File: src/rtl/cdf_pkg.sv
// Shared definitions for the connected-domain filter row-scan logic.
// Holds the scan state encoding, scan direction constants, the pixel-word
// width and the helper that sizes a bit-position field for a row length width.
package cdf_pkg;

  typedef enum logic [2:0] {
    ST_IDLE,
    ST_L_ADDR,
    ST_L_WAIT,
    ST_L_DET,
    ST_R_ADDR,
    ST_R_WAIT,
    ST_R_DET,
    ST_DONE
  } scan_state_e;

  localparam logic DIR_LEFT  = 1'b0;
  localparam logic DIR_RIGHT = 1'b1;

  localparam int unsigned WORD_BITS = 32;
  localparam int unsigned IDX_W     = $clog2(WORD_BITS);

  // Position = word_offset * WORD_BITS + bit_index.
  function automatic int unsigned pos_width(input int unsigned len_w);
    return len_w + IDX_W;
  endfunction

endpackage

File: src/rtl/row_bound_scan_ctrl_if.sv
// BRAM address / bound-detector handshake between the row scan sequencer
// (master) and the shared bound detector plus its BRAM read port (slave).
//   o_bram_addr             : word address of the row word under test
//   o_det_trig              : detector trigger, held until i_det_done
//   o_det_left_or_right     : 0 = left search, 1 = right search
//   i_det_bound_index       : bit index reported by the detector
//   i_det_is_bound_detected : detector found a bound in this word
//   i_det_done              : detector completion pulse
interface row_bound_scan_ctrl_if
  import cdf_pkg::*;
#(
  parameter int unsigned ADDR_W = 13
);

  logic [ADDR_W-1:0] o_bram_addr;
  logic              o_det_trig;
  logic              o_det_left_or_right;
  logic [IDX_W-1:0]  i_det_bound_index;
  logic              i_det_is_bound_detected;
  logic              i_det_done;

  modport master (
    output o_bram_addr, o_det_trig, o_det_left_or_right,
    input  i_det_bound_index, i_det_is_bound_detected, i_det_done
  );

  modport slave (
    input  o_bram_addr, o_det_trig, o_det_left_or_right,
    output i_det_bound_index, i_det_is_bound_detected, i_det_done
  );

endinterface

File: src/rtl/row_bound_scan_ctrl.sv
// Row bound scan sequencer: walks a row forward to find its leftmost
// foreground pixel, then backward from the row end to find the rightmost,
// driving BRAM addresses and the shared bound detector.
// Ports:
//   i_clk, i_rst (sync, active-high)
//   i_start, i_row_base, i_row_words : row request from the scheduler
//   o_busy, o_done, o_found, o_left_pos, o_right_pos, o_err : status/result
//   det_if (master) : BRAM address + detector handshake
// Optional build macro ROW_SCAN_TIMEOUT_EN adds a detector watchdog that
// aborts a scan with o_err after TIMEOUT_CYC cycles of o_det_trig.
module row_bound_scan_ctrl
  import cdf_pkg::*;
#(
  parameter int unsigned  ADDR_W      = 13,
  parameter int unsigned  LEN_W       = 8,
  parameter int unsigned  RD_LAT      = 1,
`ifdef ROW_SCAN_TIMEOUT_EN
  parameter int unsigned  TIMEOUT_CYC = 64,
`endif
  localparam int unsigned POS_W       = pos_width(LEN_W)
) (
  input  logic                 i_clk,
  input  logic                 i_rst,
  input  logic                 i_start,
  input  logic [ADDR_W-1:0]    i_row_base,
  input  logic [LEN_W-1:0]     i_row_words,
  output logic                 o_busy,
  output logic                 o_done,
  output logic                 o_found,
  output logic [POS_W-1:0]     o_left_pos,
  output logic [POS_W-1:0]     o_right_pos,
  output logic                 o_err,
  row_bound_scan_ctrl_if.master det_if
);

  localparam int unsigned WCNT_W = (RD_LAT > 1) ? $clog2(RD_LAT) : 1;

  scan_state_e       state_q, state_d;
  logic [ADDR_W-1:0] base_q, base_d;
  logic [LEN_W-1:0]  words_q, words_d;
  logic [LEN_W-1:0]  off_q, off_d;
  logic [WCNT_W-1:0] wcnt_q, wcnt_d;
  logic [POS_W-1:0]  left_pos_q, left_pos_d;
  logic [POS_W-1:0]  right_pos_q, right_pos_d;
  logic              left_hit_q, left_hit_d;
  logic              found_q, found_d;
  logic              err_q, err_d;
  logic              done_q, done_d;
  logic              busy_q, busy_d;
  logic [ADDR_W-1:0] addr_q, addr_d;
  logic              trig_q, trig_d;
  logic              dir_q, dir_d;

  logic [LEN_W-1:0]  last_off_c;
  logic [LEN_W-1:0]  left_word_c;
  logic              timeout_c;

`ifdef ROW_SCAN_TIMEOUT_EN
  localparam int unsigned TCNT_W = $clog2(TIMEOUT_CYC);
  logic [TCNT_W-1:0] tcnt_q;

  // Cycles spent in the current detect state; restarts on every new word.
  always_ff @(posedge i_clk) begin
    if (i_rst) begin
      tcnt_q <= '0;
    end else if (state_q inside {ST_L_DET, ST_R_DET}) begin
      tcnt_q <= tcnt_q + TCNT_W'(1);
    end else begin
      tcnt_q <= '0;
    end
  end

  // o_done trails the DONE state by a cycle, so abort one cycle early to
  // land o_done exactly TIMEOUT_CYC cycles after the trigger rose.
  assign timeout_c = (tcnt_q == TCNT_W'(TIMEOUT_CYC - 2));
`else
  assign timeout_c = 1'b0;
`endif

  // Next-state, datapath and registered-output logic.
  always_comb begin
    state_d     = state_q;
    base_d      = base_q;
    words_d     = words_q;
    off_d       = off_q;
    wcnt_d      = wcnt_q;
    left_pos_d  = left_pos_q;
    right_pos_d = right_pos_q;
    left_hit_d  = left_hit_q;
    found_d     = found_q;
    err_d       = err_q;
    done_d      = 1'b0;
    last_off_c  = words_q - LEN_W'(1);
    left_word_c = left_pos_q[POS_W-1:IDX_W];

    case (state_q)
      ST_IDLE: begin
        if (i_start) begin
          base_d      = i_row_base;
          words_d     = i_row_words;
          off_d       = '0;
          left_pos_d  = '0;
          right_pos_d = '0;
          left_hit_d  = 1'b0;
          found_d     = 1'b0;
          err_d       = 1'b0;
          state_d     = (i_row_words == '0) ? ST_DONE : ST_L_ADDR;
        end
      end
      ST_L_ADDR: begin
        wcnt_d  = '0;
        state_d = ST_L_WAIT;
      end
      ST_L_WAIT: begin
        if (wcnt_q == WCNT_W'(RD_LAT - 1)) state_d = ST_L_DET;
        else                               wcnt_d  = wcnt_q + WCNT_W'(1);
      end
      ST_L_DET: begin
        if (det_if.i_det_done) begin
          if (det_if.i_det_is_bound_detected) begin
            left_pos_d = {off_q, det_if.i_det_bound_index};
            left_hit_d = 1'b1;
            off_d      = last_off_c;
            state_d    = ST_R_ADDR;
          end else if (off_q < last_off_c) begin
            off_d   = off_q + LEN_W'(1);
            state_d = ST_L_ADDR;
          end else begin
            state_d = ST_DONE;
          end
        end else if (timeout_c) begin
          err_d   = 1'b1;
          state_d = ST_DONE;
        end
      end
      ST_R_ADDR: begin
        wcnt_d  = '0;
        state_d = ST_R_WAIT;
      end
      ST_R_WAIT: begin
        if (wcnt_q == WCNT_W'(RD_LAT - 1)) state_d = ST_R_DET;
        else                               wcnt_d  = wcnt_q + WCNT_W'(1);
      end
      ST_R_DET: begin
        if (det_if.i_det_done) begin
          if (det_if.i_det_is_bound_detected) begin
            right_pos_d = {off_q, det_if.i_det_bound_index};
            state_d     = ST_DONE;
          end else if (off_q > left_word_c) begin
            off_d   = off_q - LEN_W'(1);
            state_d = ST_R_ADDR;
          end else begin
            // The left word always holds a pixel; never expected with a sane detector.
            right_pos_d = left_pos_q;
            state_d     = ST_DONE;
          end
        end else if (timeout_c) begin
          err_d   = 1'b1;
          state_d = ST_DONE;
        end
      end
      ST_DONE: begin
        done_d  = 1'b1;
        found_d = left_hit_q & ~err_q;
        state_d = ST_IDLE;
      end
      default: state_d = ST_IDLE;
    endcase

    busy_d = (state_d != ST_IDLE);
    trig_d = (state_d inside {ST_L_DET, ST_R_DET});
    dir_d  = (state_d inside {ST_R_ADDR, ST_R_WAIT, ST_R_DET}) ? DIR_RIGHT : DIR_LEFT;
    addr_d = addr_q;
    if (state_d inside {ST_L_ADDR, ST_R_ADDR}) begin
      addr_d = base_d + ADDR_W'(off_d);
    end
  end

  // State and output registers.
  always_ff @(posedge i_clk) begin
    if (i_rst) begin
      state_q     <= ST_IDLE;
      base_q      <= '0;
      words_q     <= '0;
      off_q       <= '0;
      wcnt_q      <= '0;
      left_pos_q  <= '0;
      right_pos_q <= '0;
      left_hit_q  <= 1'b0;
      found_q     <= 1'b0;
      err_q       <= 1'b0;
      done_q      <= 1'b0;
      busy_q      <= 1'b0;
      addr_q      <= '0;
      trig_q      <= 1'b0;
      dir_q       <= DIR_LEFT;
    end else begin
      state_q     <= state_d;
      base_q      <= base_d;
      words_q     <= words_d;
      off_q       <= off_d;
      wcnt_q      <= wcnt_d;
      left_pos_q  <= left_pos_d;
      right_pos_q <= right_pos_d;
      left_hit_q  <= left_hit_d;
      found_q     <= found_d;
      err_q       <= err_d;
      done_q      <= done_d;
      busy_q      <= busy_d;
      addr_q      <= addr_d;
      trig_q      <= trig_d;
      dir_q       <= dir_d;
    end
  end

  assign o_busy                     = busy_q;
  assign o_done                     = done_q;
  assign o_found                    = found_q;
  assign o_left_pos                 = left_pos_q;
  assign o_right_pos                = right_pos_q;
  assign o_err                      = err_q;
  assign det_if.o_bram_addr         = addr_q;
  assign det_if.o_det_trig          = trig_q;
  assign det_if.o_det_left_or_right = dir_q;

endmodule

File: src/flat_wrapper.sv
// flat-port wrapper written by rule: the top's interface ports become plain ports
module row_bound_scan_ctrl_flat import cdf_pkg::*;
#(
  parameter int unsigned  ADDR_W      = 13,
  parameter int unsigned  LEN_W       = 8,
  parameter int unsigned  RD_LAT      = 1,

  localparam int unsigned POS_W       = pos_width(LEN_W)
)
  (i_clk, i_rst, i_start, i_row_base, i_row_words, o_busy, o_done, o_found, o_left_pos, o_right_pos, o_err, det_if_o_bram_addr, det_if_o_det_trig, det_if_o_det_left_or_right, det_if_i_det_bound_index, det_if_i_det_is_bound_detected, det_if_i_det_done);
  row_bound_scan_ctrl_if #(.ADDR_W(ADDR_W)) det_if_i ();
  input  logic i_clk;
  input  logic i_rst;
  input  logic i_start;
  input  logic [ADDR_W-1:0] i_row_base;
  input  logic [LEN_W-1:0] i_row_words;
  output logic o_busy;
  output logic o_done;
  output logic o_found;
  output logic [POS_W-1:0] o_left_pos;
  output logic [POS_W-1:0] o_right_pos;
  output logic o_err;
  output wire logic [$bits(det_if_i.o_bram_addr)-1:0] det_if_o_bram_addr;
  output wire logic [$bits(det_if_i.o_det_trig)-1:0] det_if_o_det_trig;
  output wire logic [$bits(det_if_i.o_det_left_or_right)-1:0] det_if_o_det_left_or_right;
  input wire logic [$bits(det_if_i.i_det_bound_index)-1:0] det_if_i_det_bound_index;
  input wire logic [$bits(det_if_i.i_det_is_bound_detected)-1:0] det_if_i_det_is_bound_detected;
  input wire logic [$bits(det_if_i.i_det_done)-1:0] det_if_i_det_done;
  assign det_if_o_bram_addr = det_if_i.o_bram_addr;
  assign det_if_o_det_trig = det_if_i.o_det_trig;
  assign det_if_o_det_left_or_right = det_if_i.o_det_left_or_right;
  assign det_if_i.i_det_bound_index = det_if_i_det_bound_index;
  assign det_if_i.i_det_is_bound_detected = det_if_i_det_is_bound_detected;
  assign det_if_i.i_det_done = det_if_i_det_done;
  row_bound_scan_ctrl #(.ADDR_W(ADDR_W), .LEN_W(LEN_W), .RD_LAT(RD_LAT)) u_core (.i_clk(i_clk), .i_rst(i_rst), .i_start(i_start), .i_row_base(i_row_base), .i_row_words(i_row_words), .o_busy(o_busy), .o_done(o_done), .o_found(o_found), .o_left_pos(o_left_pos), .o_right_pos(o_right_pos), .o_err(o_err), .det_if(det_if_i));
endmodule
File: config.mk
export PLATFORM = asap7
export DESIGN_NAME = row_bound_scan_ctrl_flat
export DESIGN_NICKNAME = d
export VERILOG_FILES = /design/src/rtl/cdf_pkg.sv /design/src/rtl/row_bound_scan_ctrl_if.sv /design/src/rtl/row_bound_scan_ctrl.sv /design/src/flat_wrapper.sv
export SDC_FILE = /design/constraint.sdc
export NUM_CORES = 1
export LEC_CHECK = 0
export ABC_AREA = 1
export BUFFER_PORTS_ARGS = -buffer_cell BUFx2_ASAP7_75t_R
export CAP_MARGIN = 20
export CORE_UTILIZATION = 59
export CORNER = BC
export CTS_CLUSTER_DIAMETER = 15
export CTS_CLUSTER_SIZE = 10
export DETAILED_ROUTE_END_ITERATION = 7
export PLACE_DENSITY = 0.82
export SLEW_MARGIN = 10
export SYNTH_ARGS = -nofsm -noshare
export SYNTH_HDL_FRONTEND = slang
export SYNTH_SLANG_ARGS = --single-unit
export TNS_END_PERCENT = 5
File: constraint.sdc
# times in ps, capacitances in fF
create_clock -name i_clk -period 585 [get_ports i_clk]
set_clock_uncertainty 5 [all_clocks]
set_input_delay 87.75 -clock i_clk [delete_from_list [all_inputs] [get_ports i_clk]]
set_output_delay 87.75 -clock i_clk [all_outputs]
set_load 3 [all_outputs]
; Word-level counts from Yosys, hierarchy flattened
; Cells that the tools add are included.
[totals]
regBits = 78
in_bits = 31
output_inout_bits = 45
word_cells = 92
[classes]
n_addsub = 5
n_lt_le_gt_ge = 2
n_eq_ne = 17
mux = 38
reduce_logical = 16
[ops]
columns = cell, count
row1 = 13-bit two-way mux, 8
row2 = 8-bit two-way mux, 7
row3 = 13-bit one-hot mux with 2 select lines, 2
row4 = 3-bit two-way mux, 9
row5 = 3-bit one-hot mux with 8 select lines, 1
row6 = 8-bit one-hot mux with 3 select lines, 1
row7 = 3-bit equality test (second input constant), 7
row8 = 8-bit by 1-bit subtractor with 8-bit output (second input constant), 2
row9 = 13-bit by 8-bit adder with 13-bit output, 1
row10 = 2-bit nonzero test, 6
row11 = 3-bit by 2-bit equality test with 1-bit output (second input constant), 3
row12 = 8-bit by 1-bit adder with 8-bit output (second input constant), 1
row13 = 8-bit greater-than comparator, 1
row14 = 8-bit logical NOT, 1
row15 = 8-bit less-than comparator, 1
row16 = 2-bit != test (second input constant), 4
row17 = 4-bit AND reduction, 2
row18 = 3-bit by 1-bit equality test with 1-bit output (second input constant), 2
row19 = 1-bit two-way mux, 6
row20 = 1-bit one-hot mux with 2 select lines, 3
row21 = 3-bit nonzero test, 2
row22 = 2-bit AND reduction, 2
row23 = 2-bit OR reduction, 2
row24 = 3-bit logical NOT, 1
row25 = 3 further kinds, 3

; Longest topological paths before layout
; Gate-level depths: netlist (run 1).
[logic_depth]
ltp_word = 9
ltp_mapped = 27
depth_no_buf = 26

; Worst setup path before layout (run 1)
; Ideal clock, no wire load.
[synth_timing]
path_type = flip-flop to flip-flop
startpoint = register u_core.words_q[0]
endpoint = register u_core.addr_q[8] (netlist: u_core.det_if.o_bram_addr[8])
setup_time_ps = 15.3
arrival_ps = 415.4
required_time_ps = 564.7
setup_slack_ps = 149.2
path_stages_with_launch = 25
path_buffers = 1
synth_period_minus_slack_ps = 435.8
path_cell_list = DFFHQNx1 -> BUFx6f -> NAND2x2 -> NOR2x2 -> NAND3x1 -> NAND2x1 -> AOI21x1 -> NOR2x1 -> NAND2x1 -> NAND2x2 -> NAND2x1 -> INVx1 -> AOI22x1 -> OA211x2 -> OA21x2 -> NOR2x1 -> FAx1 -> INVx1 -> NAND2x1 -> NAND2x1 -> OAI21x1 -> OAI21x1 -> AOI21x1 -> XNOR2x2 -> AOI21x1
[synth_between]
elab_chain_len = 8
word_cells_on_any_way = 14
cone_classes = add/sub: 2 / order compare: 1 / eq/ne: 2 / mux: 8 / reduce/logical: 1
[synth_lines]
columns = item, line_no
row1 = from (decl), row_bound_scan_ctrl.sv:40  ; logic [LEN_W-1:0] words_q, words_d;
row2 = from (signal assigned), row_bound_scan_ctrl.sv:200  ; words_q <= words_d;
row3 = 8-bit by 1-bit subtractor with 8-bit output *, row_bound_scan_ctrl.sv:93  ; last_off_c = words_q - LEN_W'(1);
row4 = "parallel branches: the longest is 7 deep, another holds 13-bit by 8-bit adder with 13-bit output", --
row5 = to (signal assigned), row_bound_scan_ctrl.sv:210  ; addr_q <= addr_d;
row6 = to (decl), row_bound_scan_ctrl.sv:50  ; logic [ADDR_W-1:0] addr_q, addr_d;
; Mark *: on every way between the ends.
; A chain may end at the register's enable or synchronous reset.

; Final worst setup path (run 1)
; Ends and elaborated chain as after synthesis.

==> results by group, run 1 <==
Status
  – Status: complete, no violations

Drt
  – DRT M2 WL: around 570 µm
  – M3 routed WL: between 700 and 800 µm
  – M4 wire length: about 150 µm
  – Drt drc: 0
  – Max Used Layer: M5
  – Pre-Repair DR Iteration Count: 4
  – Via count: 5801
  – WL per Instance: roughly 1.9 µm
  – DR vias/cell: 6.95
  – Initial DRC count: ~80
  – Final wirelength: 1560 µm
  – Final antenna-violating net count: 0

Final layout
  – Design Area, Final: approximately 86 µm²
  – Ant. Diodes: 0
  – Final nets: 780
  – Syn-to-layout area delta: 8.81%
  – Ratio of cells with drive above 1 in the final layout: a little under a third

STA
  – Rel. slew slack: 59.0%
  – Final hold violation count: 0
  – Fmax: ~2000 MHz
  – Worst-Margin Slew: ~130 ps
  – RSZ-0062 raised after global routing: false
  – Final period utilization: around 83%
  – Final setup violation count: 0
  – Setup tns final: 0 ps
  – Max Slew Vio Count: 0
  – Time the worst path needs with I/O delays and setup: approximately 500 ps
  – Final setup margin: about 100 ps

Synthesis
  – Mapped Cells: approximately 700
  – Cell variety after synth: 36
  – Largest family of logic cells by synthesized area: compound AO/OA/AOI/OAI gates
  – Cell taking the most area after synthesis: DFFHQNx1
  – Synthesized flop and latch total: between 70 and 80
  – Syn nets: around 730
  – Top post-synthesis cells by area: DFFHQNx1, NAND2x1, NOR2x1
  – Adder-cell share of the synthesized area: less than 1%
  – Simple-gate share of the synthesized area: 27.5%
  – Synthesized area per cell: around 0.11 µm²
  – Xor and xnor fraction of the mapped netlist area: under 10%
  – Compound-gate portion of the synthesized area: 28.9%
  – Share of Yosys cell area claimed by the top area cell type: 28.5%
  – Seq/Total Area, Yosys: 28.5%
  – Warnings, synthesis: 1
  – Synthesized area: 78.8 µm²

Critical path
  – Worst EP required: around 620 ps
  – Reg-to-Reg Start: u_core.words_q[0]$_SDFFE_PP0P_
  – Crit path DAT: 519 ps
  – Critical path cell sequence: NAND2x2 > NOR2x2 > NAND3x1 > NAND2x1 > AOI21x1 > NOR2x1 > NAND2x1 > NAND2x2 > NAND2x1 > INVx1 > AOI22x1 > OA211x2 > OA21x2 > NOR2x1 > FAx1 > INVx1 > NAND2x1 > NAND2x1 > OAI21x1 > OAI21x1 > AOI21x1 > XNOR2x2 > AOI21x1
  – Critical Path Start Type: flip-flop
  – Slowest stage delay, CP: about 62 ps
  – Worst Setup SP: u_core.words_q[0]$_SDFFE_PP0P_
  – Most frequent CP cell: NAND2x1
  – Flop2flop setup slack: 98 ps
  – Crit-path slowest cell: DFFHQNx1
  – Crit Path Class: reg -> reg
  – Worst setup EP type: flip-flop
  – Crit-path max FO: 8

Place
  – Port bufs: 74
  – HPWL Detailed: 1230 µm
  – Setup WS pre-CTS: 103 ps
  – Gp weighted congestion: around 0.63
  – Area after DPL: 84.0 µm²

Power and ir drop
  – Leakage: 55.5 nW
  – Worst IR Drop VDD: roughly 0.0030 V
  – Pwr dens: about 6900 mW/mm²
  – Pwr Total: ~0.00060 W

Global routing
  – Global-route wire length before repair: around 2500 µm
  – GRT Util Overall: a little over a tenth
  – Vias in the first global route: between 5000 and 6000
  – Total global routing overflow: 0
  – Largest net degree at the start of global routing: 41

Clocking
  – Post-CTS Resized: 0
  – # H-tree levels: 3
  – CTS root buffer: BUFx4
  – Skew-Pair Late Insertion Delay: slightly below 50 ps
  – Sink Count: a little under 80
  – Post-CTS Setup Bufs: 0
  – Hold buffers post-CTS: 0
  – CTS tree: built
  – Clock Pin Slew Worst Setup and Hold Paths: 17 ps
  – CTS buffer count: 9
  – Max clock buf depth: 2

Floorplan
  – Die Wd: ~14 µm
  – DIE AREA: about 180 µm²
  – Core region area: ~130 µm²
  – Initial core utilization: about three fifths
  – Die height: 13.6 µm
  – I/O Pins: 76
  – Rows: 42

Worst hold path
  – Hold Crit Start: u_core.det_if.o_bram_addr[2]$_SDFFE_PP0P_
  – HP Class: reg -> reg

Job
  – Total of max-cap violations: 0
==> state kept, by name, indices dropped and copies added, names as in the netlist <==
| name | count |
|---|---|
| u_core.base_q | 13 |
| u_core.det_if.o_bram_addr | 13 |
| u_core.det_if.o_det_left_or_right | 1 |
| u_core.det_if.o_det_trig | 1 |
| u_core.left_hit_q | 1 |
| u_core.o_busy | 1 |
| u_core.o_done | 1 |
| u_core.o_found | 1 |
| u_core.o_left_pos | 13 |
| u_core.o_right_pos | 13 |
| u_core.off_q | 8 |
| u_core.state_q | 3 |
| u_core.words_q | 8 |
==> cell usage in the layout, fill, tap and decap left out, drive strengths merged, types with 8 or more instances in the layout <==
cell type,Yosys,final
NAND2,76,76
INV,119,121
OA21,36,36
NOR2,73,73
OR2,9,9
OAI21,41,41
OA211,14,14
AND3,14,14
AO22,11,11
XNOR2,8,8
XOR2,11,11
DFFHQN,77,77
NAND3,9,9
AO32,11,11
AOI21,45,45
BUF,37,91
AND2,43,43
AO21,40,40
==> per-layer routing <==
layer	up-vias	track usage, %
M1	2330	-
M2	3076	22.9
M3	344	23.3
M4	51	2.74
M5	0	3.25
M6	0	0
M7	-	0
==> cells by family after synthesis <==
kind of cell	after synthesis
AND/OR/NAND/NOR	234
AO/OA/AOI/OAI	206
buffers and inverters	156
flip-flops	77
XOR/XNOR	19
adder cells (fa/ha/maj)	2
other	1
==> final timing paths <==
kind	endpoint	depth (start not counted)
max	u_core.det_if.o_bram_addr[8]$_SDFFE_PP0P_	23
min	u_core.det_if.o_bram_addr[2]$_SDFFE_PP0P_	1
max reg2reg	u_core.det_if.o_bram_addr[8]$_SDFFE_PP0P_	23
min reg2reg	u_core.det_if.o_bram_addr[2]$_SDFFE_PP0P_	1
==> metrics by stage <==
step           utilization, %  hold WS [ps]  std cells
4_1_cts                  65.7          31.9        835
2_1_floorplan               -          30.1        695
3_5_place_dp             64.4          31.7        820
5_1_grt                  65.7          33.1        835
6_report                 65.7          31.7        835
3_3_place_gp             64.4          31.3        820
==> power by group <==
group / total, W / internal [W] / switching (W)
Combinational: 0.000213 / 0.0000854 / 0.000127
Sequential: 0.000242 / 0.000227 / 0.0000147
Clock: 0.000140 / 0.0000701 / 0.0000704
==> Yosys cell counts <==
cell	instances
AND2x2	43
AND3x1	14
AND5x1	1
AO21x1	40
AO221x1	3
AO22x1	10
AO22x2	1
AO32x1	11
AOI211x1	1
AOI21x1	45
AOI22x1	3
BUFx2	29
BUFx3	4
BUFx6f	4
DFFHQNx1	77
FAx1	2
INVx1	111
INVx2	6
INVx3	2
NAND2x1	73
NAND2x2	3
NAND3x1	9
NOR2x1	72
NOR2x2	1
NOR3x1	3
OA211x2	14
OA21x2	36
OA22x2	1
OAI21x1	41
OR2x2	9
OR3x1	2
OR4x1	4
TIELOx1	1
XNOR2x2	8
XOR2x1	1
XOR2x2	10
==> area by class of cell <==
cell class              instances  area, µm²
clock buffers                  13       1.62
tie cells                       1     0.0437
clock inverters                 2      0.175
fillers                       729       44.7
multi-input cells             461       47.9
repair buffers                 78       5.74
flip-flops and latches         77       22.5
inverters                     119       5.35
well taps                      84       2.45
==> critical path: cells and delay by family (launching register included) <==
kind / cells / cell delay, ps
buffers and inverters: 2 / 30
adders and majority gates: 1 / 17
xor gates and xnor gates: 1 / 30
and+or+nand+nor: 11 / 194
DFF: 1 / 62
AOI/OAI and AO/OA: 8 / 132
No activity file was read; power rests on OpenSTA's default activity.
==> inputs of run 2 (changes only) <==
ABC_AREA = 0   (was 1)
clock period = 490 ps   (was 585 ps; I/O delays follow)
==> results by group, run 2 <==
STA
  – Max Slew Vio Count: 0 (unchanged)
  – Worst-Margin Slew: 134 ps (+2.41 ps)
  – Final hold violation count: 0 (unchanged)
  – Time the worst path needs with I/O delays and setup: 481 ps (-5.93 ps)
  – Final setup violation count: 0 (unchanged)
  – Fmax: 2080 MHz (+1.2%)
  – Setup tns final: 0 ps (unchanged)
  – RSZ-0062 raised after global routing: false
  – Rel. slew slack: 58.2% (-0.75 points)
  – Final period utilization: 98.1% (+15 points)

Drt
  – WL per Instance: 2.11 µm (+13%)
  – Drt drc: 0 (unchanged)
  – Final wirelength: 1680 µm (+7.6%)
  – Via count: 6113 (+5.4%)
  – Final antenna-violating net count: 0 (unchanged)
  – Pre-Repair DR Iteration Count: 4 (unchanged)
  – Initial DRC count: 156 (+90%)
  – DR vias/cell: 7.67 (+10%)

Clocking
  – CTS root buffer: BUFx4
  – Max clock buf depth: 2 (unchanged)
  – CTS buffer count: 9 (unchanged)
  – Clock Pin Slew Worst Setup and Hold Paths: 19 ps (about the same)
  – CTS tree: built
  – Skew-Pair Late Insertion Delay: 49 ps (about the same)
  – Sink Count: 77 (unchanged)
  – # H-tree levels: 3 (unchanged)
  – Hold buffers post-CTS: 0 (unchanged)

Critical path
  – Crit-path slowest cell: DFFHQNx2
  – Slowest stage delay, CP: 54 ps (-8 ps)
  – CP top delay family: compound AO/OA/AOI/OAI gates
  – Critical Path Start Type: flip-flop
  – Worst Setup SP: u_core.words_q[1]$_SDFFE_PP0P_
  – Instance count on the critical path: 20 (-13%)
  – CP bufs+invs: 2 (unchanged)
  – FF-to-FF path depth: 20 (-13%)
  – Flop2flop setup slack: 9 ps (-89 ps)
  – Most frequent CP cell: OA211x2
  – Crit Path Class: reg -> reg
  – Crit path to: u_core.det_if.o_bram_addr[9]$_SDFFE_PP0P_
  – Crit-path max FO: 8 (unchanged)
  – Reg-to-Reg Start: u_core.words_q[1]$_SDFFE_PP0P_
  – Crit path DAT: 523 ps (+3 ps)
  – Worst EP required: 532 ps (-86 ps)
  – Worst setup EP type: flip-flop
  – FF-to-FF End: u_core.det_if.o_bram_addr[9]$_SDFFE_PP0P_
  – Critical path cell sequence: AND5x2 > OR3x1 > OA211x2 > NAND2x1 > AO21x1 > AND3x1 > OR2x2 > AO21x1 > OA211x2 > INVx1 > OA211x2 > INVx1 > FAx1 > AND2x2 > OA221x2 > MAJx2 > OA31x2 > OA31x2 > OA21x2 > AO32x1

Final layout
  – Fin util: 68.3% (+2.6 points)
  – Ant. Diodes: 0 (unchanged)
  – Commonest non-fill, non-tap cell in the layout: INVx1
  – Most frequent cells in the layout: INVx1, DFFHQNx1, BUFx2
  – Ratio of cells with drive above 1 in the final layout: 41.8% (+12 points)
  – Syn-to-layout area delta: 11.5%
  – Final nets: 743 (-4.7%)

Global routing
  – Total global routing overflow: 0 (unchanged)
  – Global-route wire length before repair: 2640 µm (+4.4%)
  – Largest net degree at the start of global routing: 43 (+4.9%)
  – GRT Util Overall: 11.4% (+0.60 points)
  – Vias in the first global route: 5528 (+0.036%)

Floorplan
  – Core region area: 126 µm² (-3.8%)
  – Rows: 41 (-2.4%)
  – I/O Pins: 76 (unchanged)
  – Initial core utilization: 61.2% (+0.82 points)
  – Die height: 13.4 µm (-1.0%)
  – DIE AREA: 180 µm² (-2.1%)
  – Die Wd: 13.4 µm (-1.0%)

Power and ir drop
  – Cell Int Power: 0.000505 W (+32%)
  – Leakage: 59.6 nW (+7.4%)
  – Pwr dens: 8630 mW/mm² (+24%)
  – Clock network power share: 28.1% (+4.5 points)
  – Switching share of total power: 31.8% (-3.9 points)
  – Psw: 0.000235 W (+11%)
  – Worst IR Drop VDD: 0.00259 V (-15%)
  – Flop pwr share: 38.4% (-2.3 points)
  – Comb pwr share: 33.5% (-2.2 points)

Synthesis
  – Seq/Total Area, Yosys: 29.2% (+0.71 points)
  – Synth cell count leaders: INVx1, DFFHQNx1, AND2x2, AO21x1, NOR2x1
  – Mapped Cells: 643 (-7.5%)
  – Share of Yosys cell area claimed by the top area cell type: 29.2% (+0.71 points)
  – Ys async rst share: 0% (unchanged)
  – Synthesized flop and latch total: 77 (unchanged)
  – Warnings, synthesis: 1 (unchanged)
  – Most frequent cell after synthesis: INVx1
  – Cell taking the most area after synthesis: DFFHQNx1
  – Synthesized area per cell: 0.120 µm² (+5.4%)
  – Top post-synthesis cells by area: DFFHQNx1, AND2x2, AO21x1
  – Synthesized area: 76.9 µm² (-2.4%)
  – Syn nets: 676 (-7.1%)
  – Synth Flop Type: DFFHQNx1
  – Cell variety after synth: 47 (+31%)

Place
  – Gp weighted congestion: 0.653 (+3.9%)
  – Port bufs: 74 (unchanged)
  – HPWL Detailed: 1270 µm (+3.3%)

Job
  – Total of max-cap violations: 0 (unchanged)

Worst hold path
  – HP Class: reg -> reg

Status
  – Status: complete, no violations
[run 2: cell types whose count changed after synthesis, sizes merged, moves of 11 or more]
cell,delta
NAND2,-41
OR3,+18
NOR2,-29
AOI21,-39
OAI21,-31
AND3,+20
XNOR2,+11
OA211,+17
INV,-38
[run 2: layer usage]
metal	vias to the layer above	track usage (%)	wire length (µm)	share of wire, %
M6	0	0	0	0
M5	0	4.01	71	4.2
M2	3199	26.4	594	35
M1	2338	-	-	-
M3	491	22.3	807	48
M7	-	0	0	0
M4	85	3.12	209	12
[run 2: cells by family (layout without fill, tap and decap cells)]
family                     after synthesis  count (layout)  share of synthesized area, %
DFF                                     77              77                          29.2
xor gates and xnor gates                26              26                          5.46
other                                    1               1                        0.0569
buffers and inverters                  128             200                          9.67
AOI/OAI and AO/OA                      179             179                          26.9
adders and majority gates                9               9                          1.73
and+or+nand+nor                        223             223                          26.9
[run 2: final cells by class]
cell class | instances | area, µm²
tie | 1 | 0.0437
multi-input combinational | 437 | 46.9
fill | 703 | 39.8
tap | 82 | 2.39
timing repair buffer | 103 | 7.99
inverter | 81 | 3.54
clock inverter | 3 | 0.219
sequential | 77 | 22.5
clock buffer | 13 | 2.14
[run 2: repair_timing]
item | in CTS | in global routing
endpoints found under the setup margin | 0 | 5
setup buffers | 0 | 3
gates resized for setup | 0 | 2
[run 2: how the worst min path moves through the flow]
stage | start | end | slack [ps] | depth (start not counted)
3_5_place_dp | u_core.base_q[12]$_SDFF_PP0_ | u_core.base_q[12]$_SDFF_PP0_ | 41 | 2
5_1_grt | i_row_words[1] | u_core.words_q[1]$_SDFFE_PP0P_ | 39 | 2
3_3_place_gp | u_core.base_q[12]$_SDFF_PP0_ | u_core.base_q[12]$_SDFF_PP0_ | 41 | 2
6_report | u_core.base_q[12]$_SDFF_PP0_ | u_core.base_q[12]$_SDFF_PP0_ | 42 | 2
2_1_floorplan | u_core.base_q[12]$_SDFF_PP0_ | u_core.base_q[12]$_SDFF_PP0_ | 40 | 2
4_1_cts | i_row_words[1] | u_core.words_q[1]$_SDFFE_PP0P_ | 39 | 2
[run 2: stage by stage]
step,cells,hold slack [ps],cell area (µm²),power (W),setup WS [ps]
2_1_floorplan,643,39.6,76.9,0.000501,18.7
3_3_place_gp,778,40.9,83.1,0.000533,12.0
3_5_place_dp,778,41.3,83.1,0.000536,5.82
4_1_cts,794,39.0,85.5,0.000739,7.41
5_1_grt,797,39.3,85.8,0.000758,0.114
6_report,797,42.3,85.8,0.000740,9.28
[run 2: worst min-delay path: cells and delay by family (launching register included)]
kind               cells  cell delay, ps
AOI/OAI and AO/OA      1              15
and+or+nand+nor        1               8
DFF                    1              37
[run 2: power groups by stage]
stage          Sequential [W]  Combinational (W)  Clock, W
2_1_floorplan        0.000287           0.000213         0
3_3_place_gp         0.000292           0.000240         0
3_5_place_dp         0.000293           0.000243         0
4_1_cts              0.000284           0.000244  0.000211
5_1_grt              0.000285           0.000256  0.000216
6_report             0.000284           0.000248  0.000208
==> inputs of run 3 (changes only) <==
RECOVER_POWER = 100   (was unset)
==> results by group, run 3 (synthesis gave the netlist of run 2 again) <==
Status
  – Status: complete, no violations

Final layout
  – Most frequent cells in the layout: INVx1, BUFx2, DFFHQNx1
  – Ant. Diodes: 0 (unchanged)
  – Syn-to-layout area delta: 11.4%
  – Final nets: 743 (unchanged)
  – Multi-input logic area: 46.9 µm² (unchanged)
  – Ratio of cells with drive above 1 in the final layout: 41.8% (unchanged)
  – Fin cells: 797 (unchanged)
  – Filler cell count: 703 (unchanged)
  – Register cell area after layout: 22.5 µm² (unchanged)

Critical path
  – Critical Path Start Type: flip-flop
  – Crit path DAT: 515 ps (-7 ps)
  – Worst setup EP type: flip-flop
  – Crit Path Class: reg -> reg
  – Worst EP required: 526 ps (-6 ps)
  – Crit-path max FO: 8 (unchanged)
  – FF-to-FF path depth: 20 (unchanged)

Place
  – Port bufs: 74 (unchanged)
  – Placed insts: 778 (unchanged)
  – Gp weighted congestion: 0.653 (unchanged)
  – HPWL Detailed: 1270 µm (unchanged)

STA
  – Final hold violation count: 0 (unchanged)
  – Worst-Margin Slew: 134 ps (+0.149 ps)
  – Max Slew Vio Count: 0 (unchanged)
  – Worst hold slack: 42.3 ps (+0.0520 ps)
  – Fmax: 2080 MHz (+0.15%)
  – Rel. slew slack: 58.2% (about the same)
  – Time the worst path needs with I/O delays and setup: 480 ps (-0.743 ps)
  – Setup tns final: 0 ps (unchanged)
  – Final period utilization: 98.0% (-0.15 points)
  – Final setup violation count: 0 (unchanged)
  – RSZ-0062 raised after global routing: false

Clocking
  – # H-tree levels: 3 (unchanged)
  – CTS root buffer: BUFx4
  – Skew-Pair Late Insertion Delay: 49 ps (about the same)
  – Hold buffers post-CTS: 0 (unchanged)
  – Clock Pin Slew Worst Setup and Hold Paths: 19 ps (about the same)
  – Sink Count: 77 (unchanged)
  – CTS tree: built
  – CTS buffer count: 9 (unchanged)
  – Max clock buf depth: 2 (unchanged)

Global routing
  – Largest net degree at the start of global routing: 43 (unchanged)
  – Vias in the first global route: 5528 (unchanged)
  – Global-route wire length before repair: 2640 µm (unchanged)
  – Total global routing overflow: 0 (unchanged)
  – GRT Util Overall: 11.4% (unchanged)

Floorplan
  – I/O Pins: 76 (unchanged)
  – Initial core utilization: 61.2% (unchanged)
  – Core region area: 126 µm² (unchanged)
  – Rows: 41 (unchanged)
  – Die Wd: 13.4 µm (unchanged)
  – Die height: 13.4 µm (unchanged)
  – DIE AREA: 180 µm² (unchanged)

Drt
  – DR vias/cell: 7.65 (-0.31%)
  – Drt drc: 0 (unchanged)
  – WL per Instance: 2.11 µm (about the same)
  – Final antenna-violating net count: 0 (unchanged)
  – Initial DRC count: 161 (+3.2%)
  – Final wirelength: 1680 µm (about the same)
  – Via count: 6094 (-0.31%)
  – Pre-Repair DR Iteration Count: 4 (unchanged)

Power and ir drop
  – Leakage: 59.4 nW (-0.39%)
  – Pwr dens: 8620 mW/mm² (about the same)
  – Pwr Total: 0.000739 W (-0.16%)
  – Worst IR Drop VDD: 0.00259 V (-0.24%)

Worst hold path
  – Hold depth: 2 (unchanged)
  – HP Class: reg -> reg

Job
  – Total of max-cap violations: 0 (unchanged)
[run 3: cell count changes in the layout (fill, tap and decap cells not counted)]
cell,previous run,this run
BUFx2,74,81
BUFx3,28,21
[run 3: through the flow]
stage | worst slack, ps | utilization, % | area [µm²]
2_1_floorplan | 18.7 | - | 76.9
3_3_place_gp | 12.0 | 66.2 | 83.1
3_5_place_dp | 5.82 | 66.2 | 83.1
4_1_cts | 7.41 | 68.1 | 85.5
5_1_grt | 0.110 | 68.2 | 85.7
6_report | 10.0 | 68.2 | 85.7
[run 3: critical path, cell delays in order, from the launching register on]
cell and delay [ps]:
DFFHQNx1 52, AND4x2 33, XNOR2x2 28, AO22x1 24
AO21x1 21, AO21x1 20, AND3x1 14, OR2x2 16
AO21x1 14, OA211x2 25, INVx1 6, OA211x2 22
INVx1 9, FAx1 26, OR2x2 22, OA221x2 16
MAJx2 19, OA31x2 24, OA31x2 32, OR2x2 22
AO32x1 18
[run 3: cell type report]
cell class                      instances  share of cell area (%)
Clock buffer                           13                    2.50
Clock inverter                          3                   0.255
Inverter                               81                    4.14
Multi-Input combinational cell        437                    54.8
Sequential cell                        77                    26.2
Tap cell                               82                    2.79
Tie cell                                1                  0.0511
Timing Repair Buffer                  103                    9.21
[run 3: path summary, 6_finish.rpt]
| kind | startpoint | to | slack (ps) |
|---|---|---|---|
| max | u_core.words_q[3]$_SDFFE_PP0P_ | u_core.det_if.o_bram_addr[11]$_SDFFE_PP0P_ | 10 |
| min | u_core.base_q[12]$_SDFF_PP0_ | u_core.base_q[12]$_SDFF_PP0_ | 42 |
| min reg2reg | u_core.base_q[12]$_SDFF_PP0_ | u_core.base_q[12]$_SDFF_PP0_ | 42 |
| max reg2reg | u_core.words_q[3]$_SDFFE_PP0P_ | u_core.det_if.o_bram_addr[11]$_SDFFE_PP0P_ | 10 |
[run 3: repair_timing]
| action | 4_1_cts | 5_1_grt |
|---|---|---|
| hold endpoints to repair | 0 | 0 |
| setup buffers | 0 | 3 |
| resized for setup | 0 | 2 |
| endpoints found under the setup margin | 0 | 5 |
[run 3: per-layer routing]
metal	share of wire [%]	global-route usage, %	vias up	wire [µm]
M1	-	-	2338	-
M2	36	26.4	3202	605
M3	48	22.3	461	802
M4	12	3.12	93	200
M5	4.3	4.01	0	73
M6	0	0	0	0
M7	0	0	-	0
[run 3: power breakdown]
group / leakage, nW / internal, W / switching [W]
combinational: 44.7 / 0.000115 / 0.000132
clock: 2.06 / 0.000120 / 0.0000881
sequential: 12.7 / 0.000270 / 0.0000146
total: 59.4 / 0.000504 / 0.000235
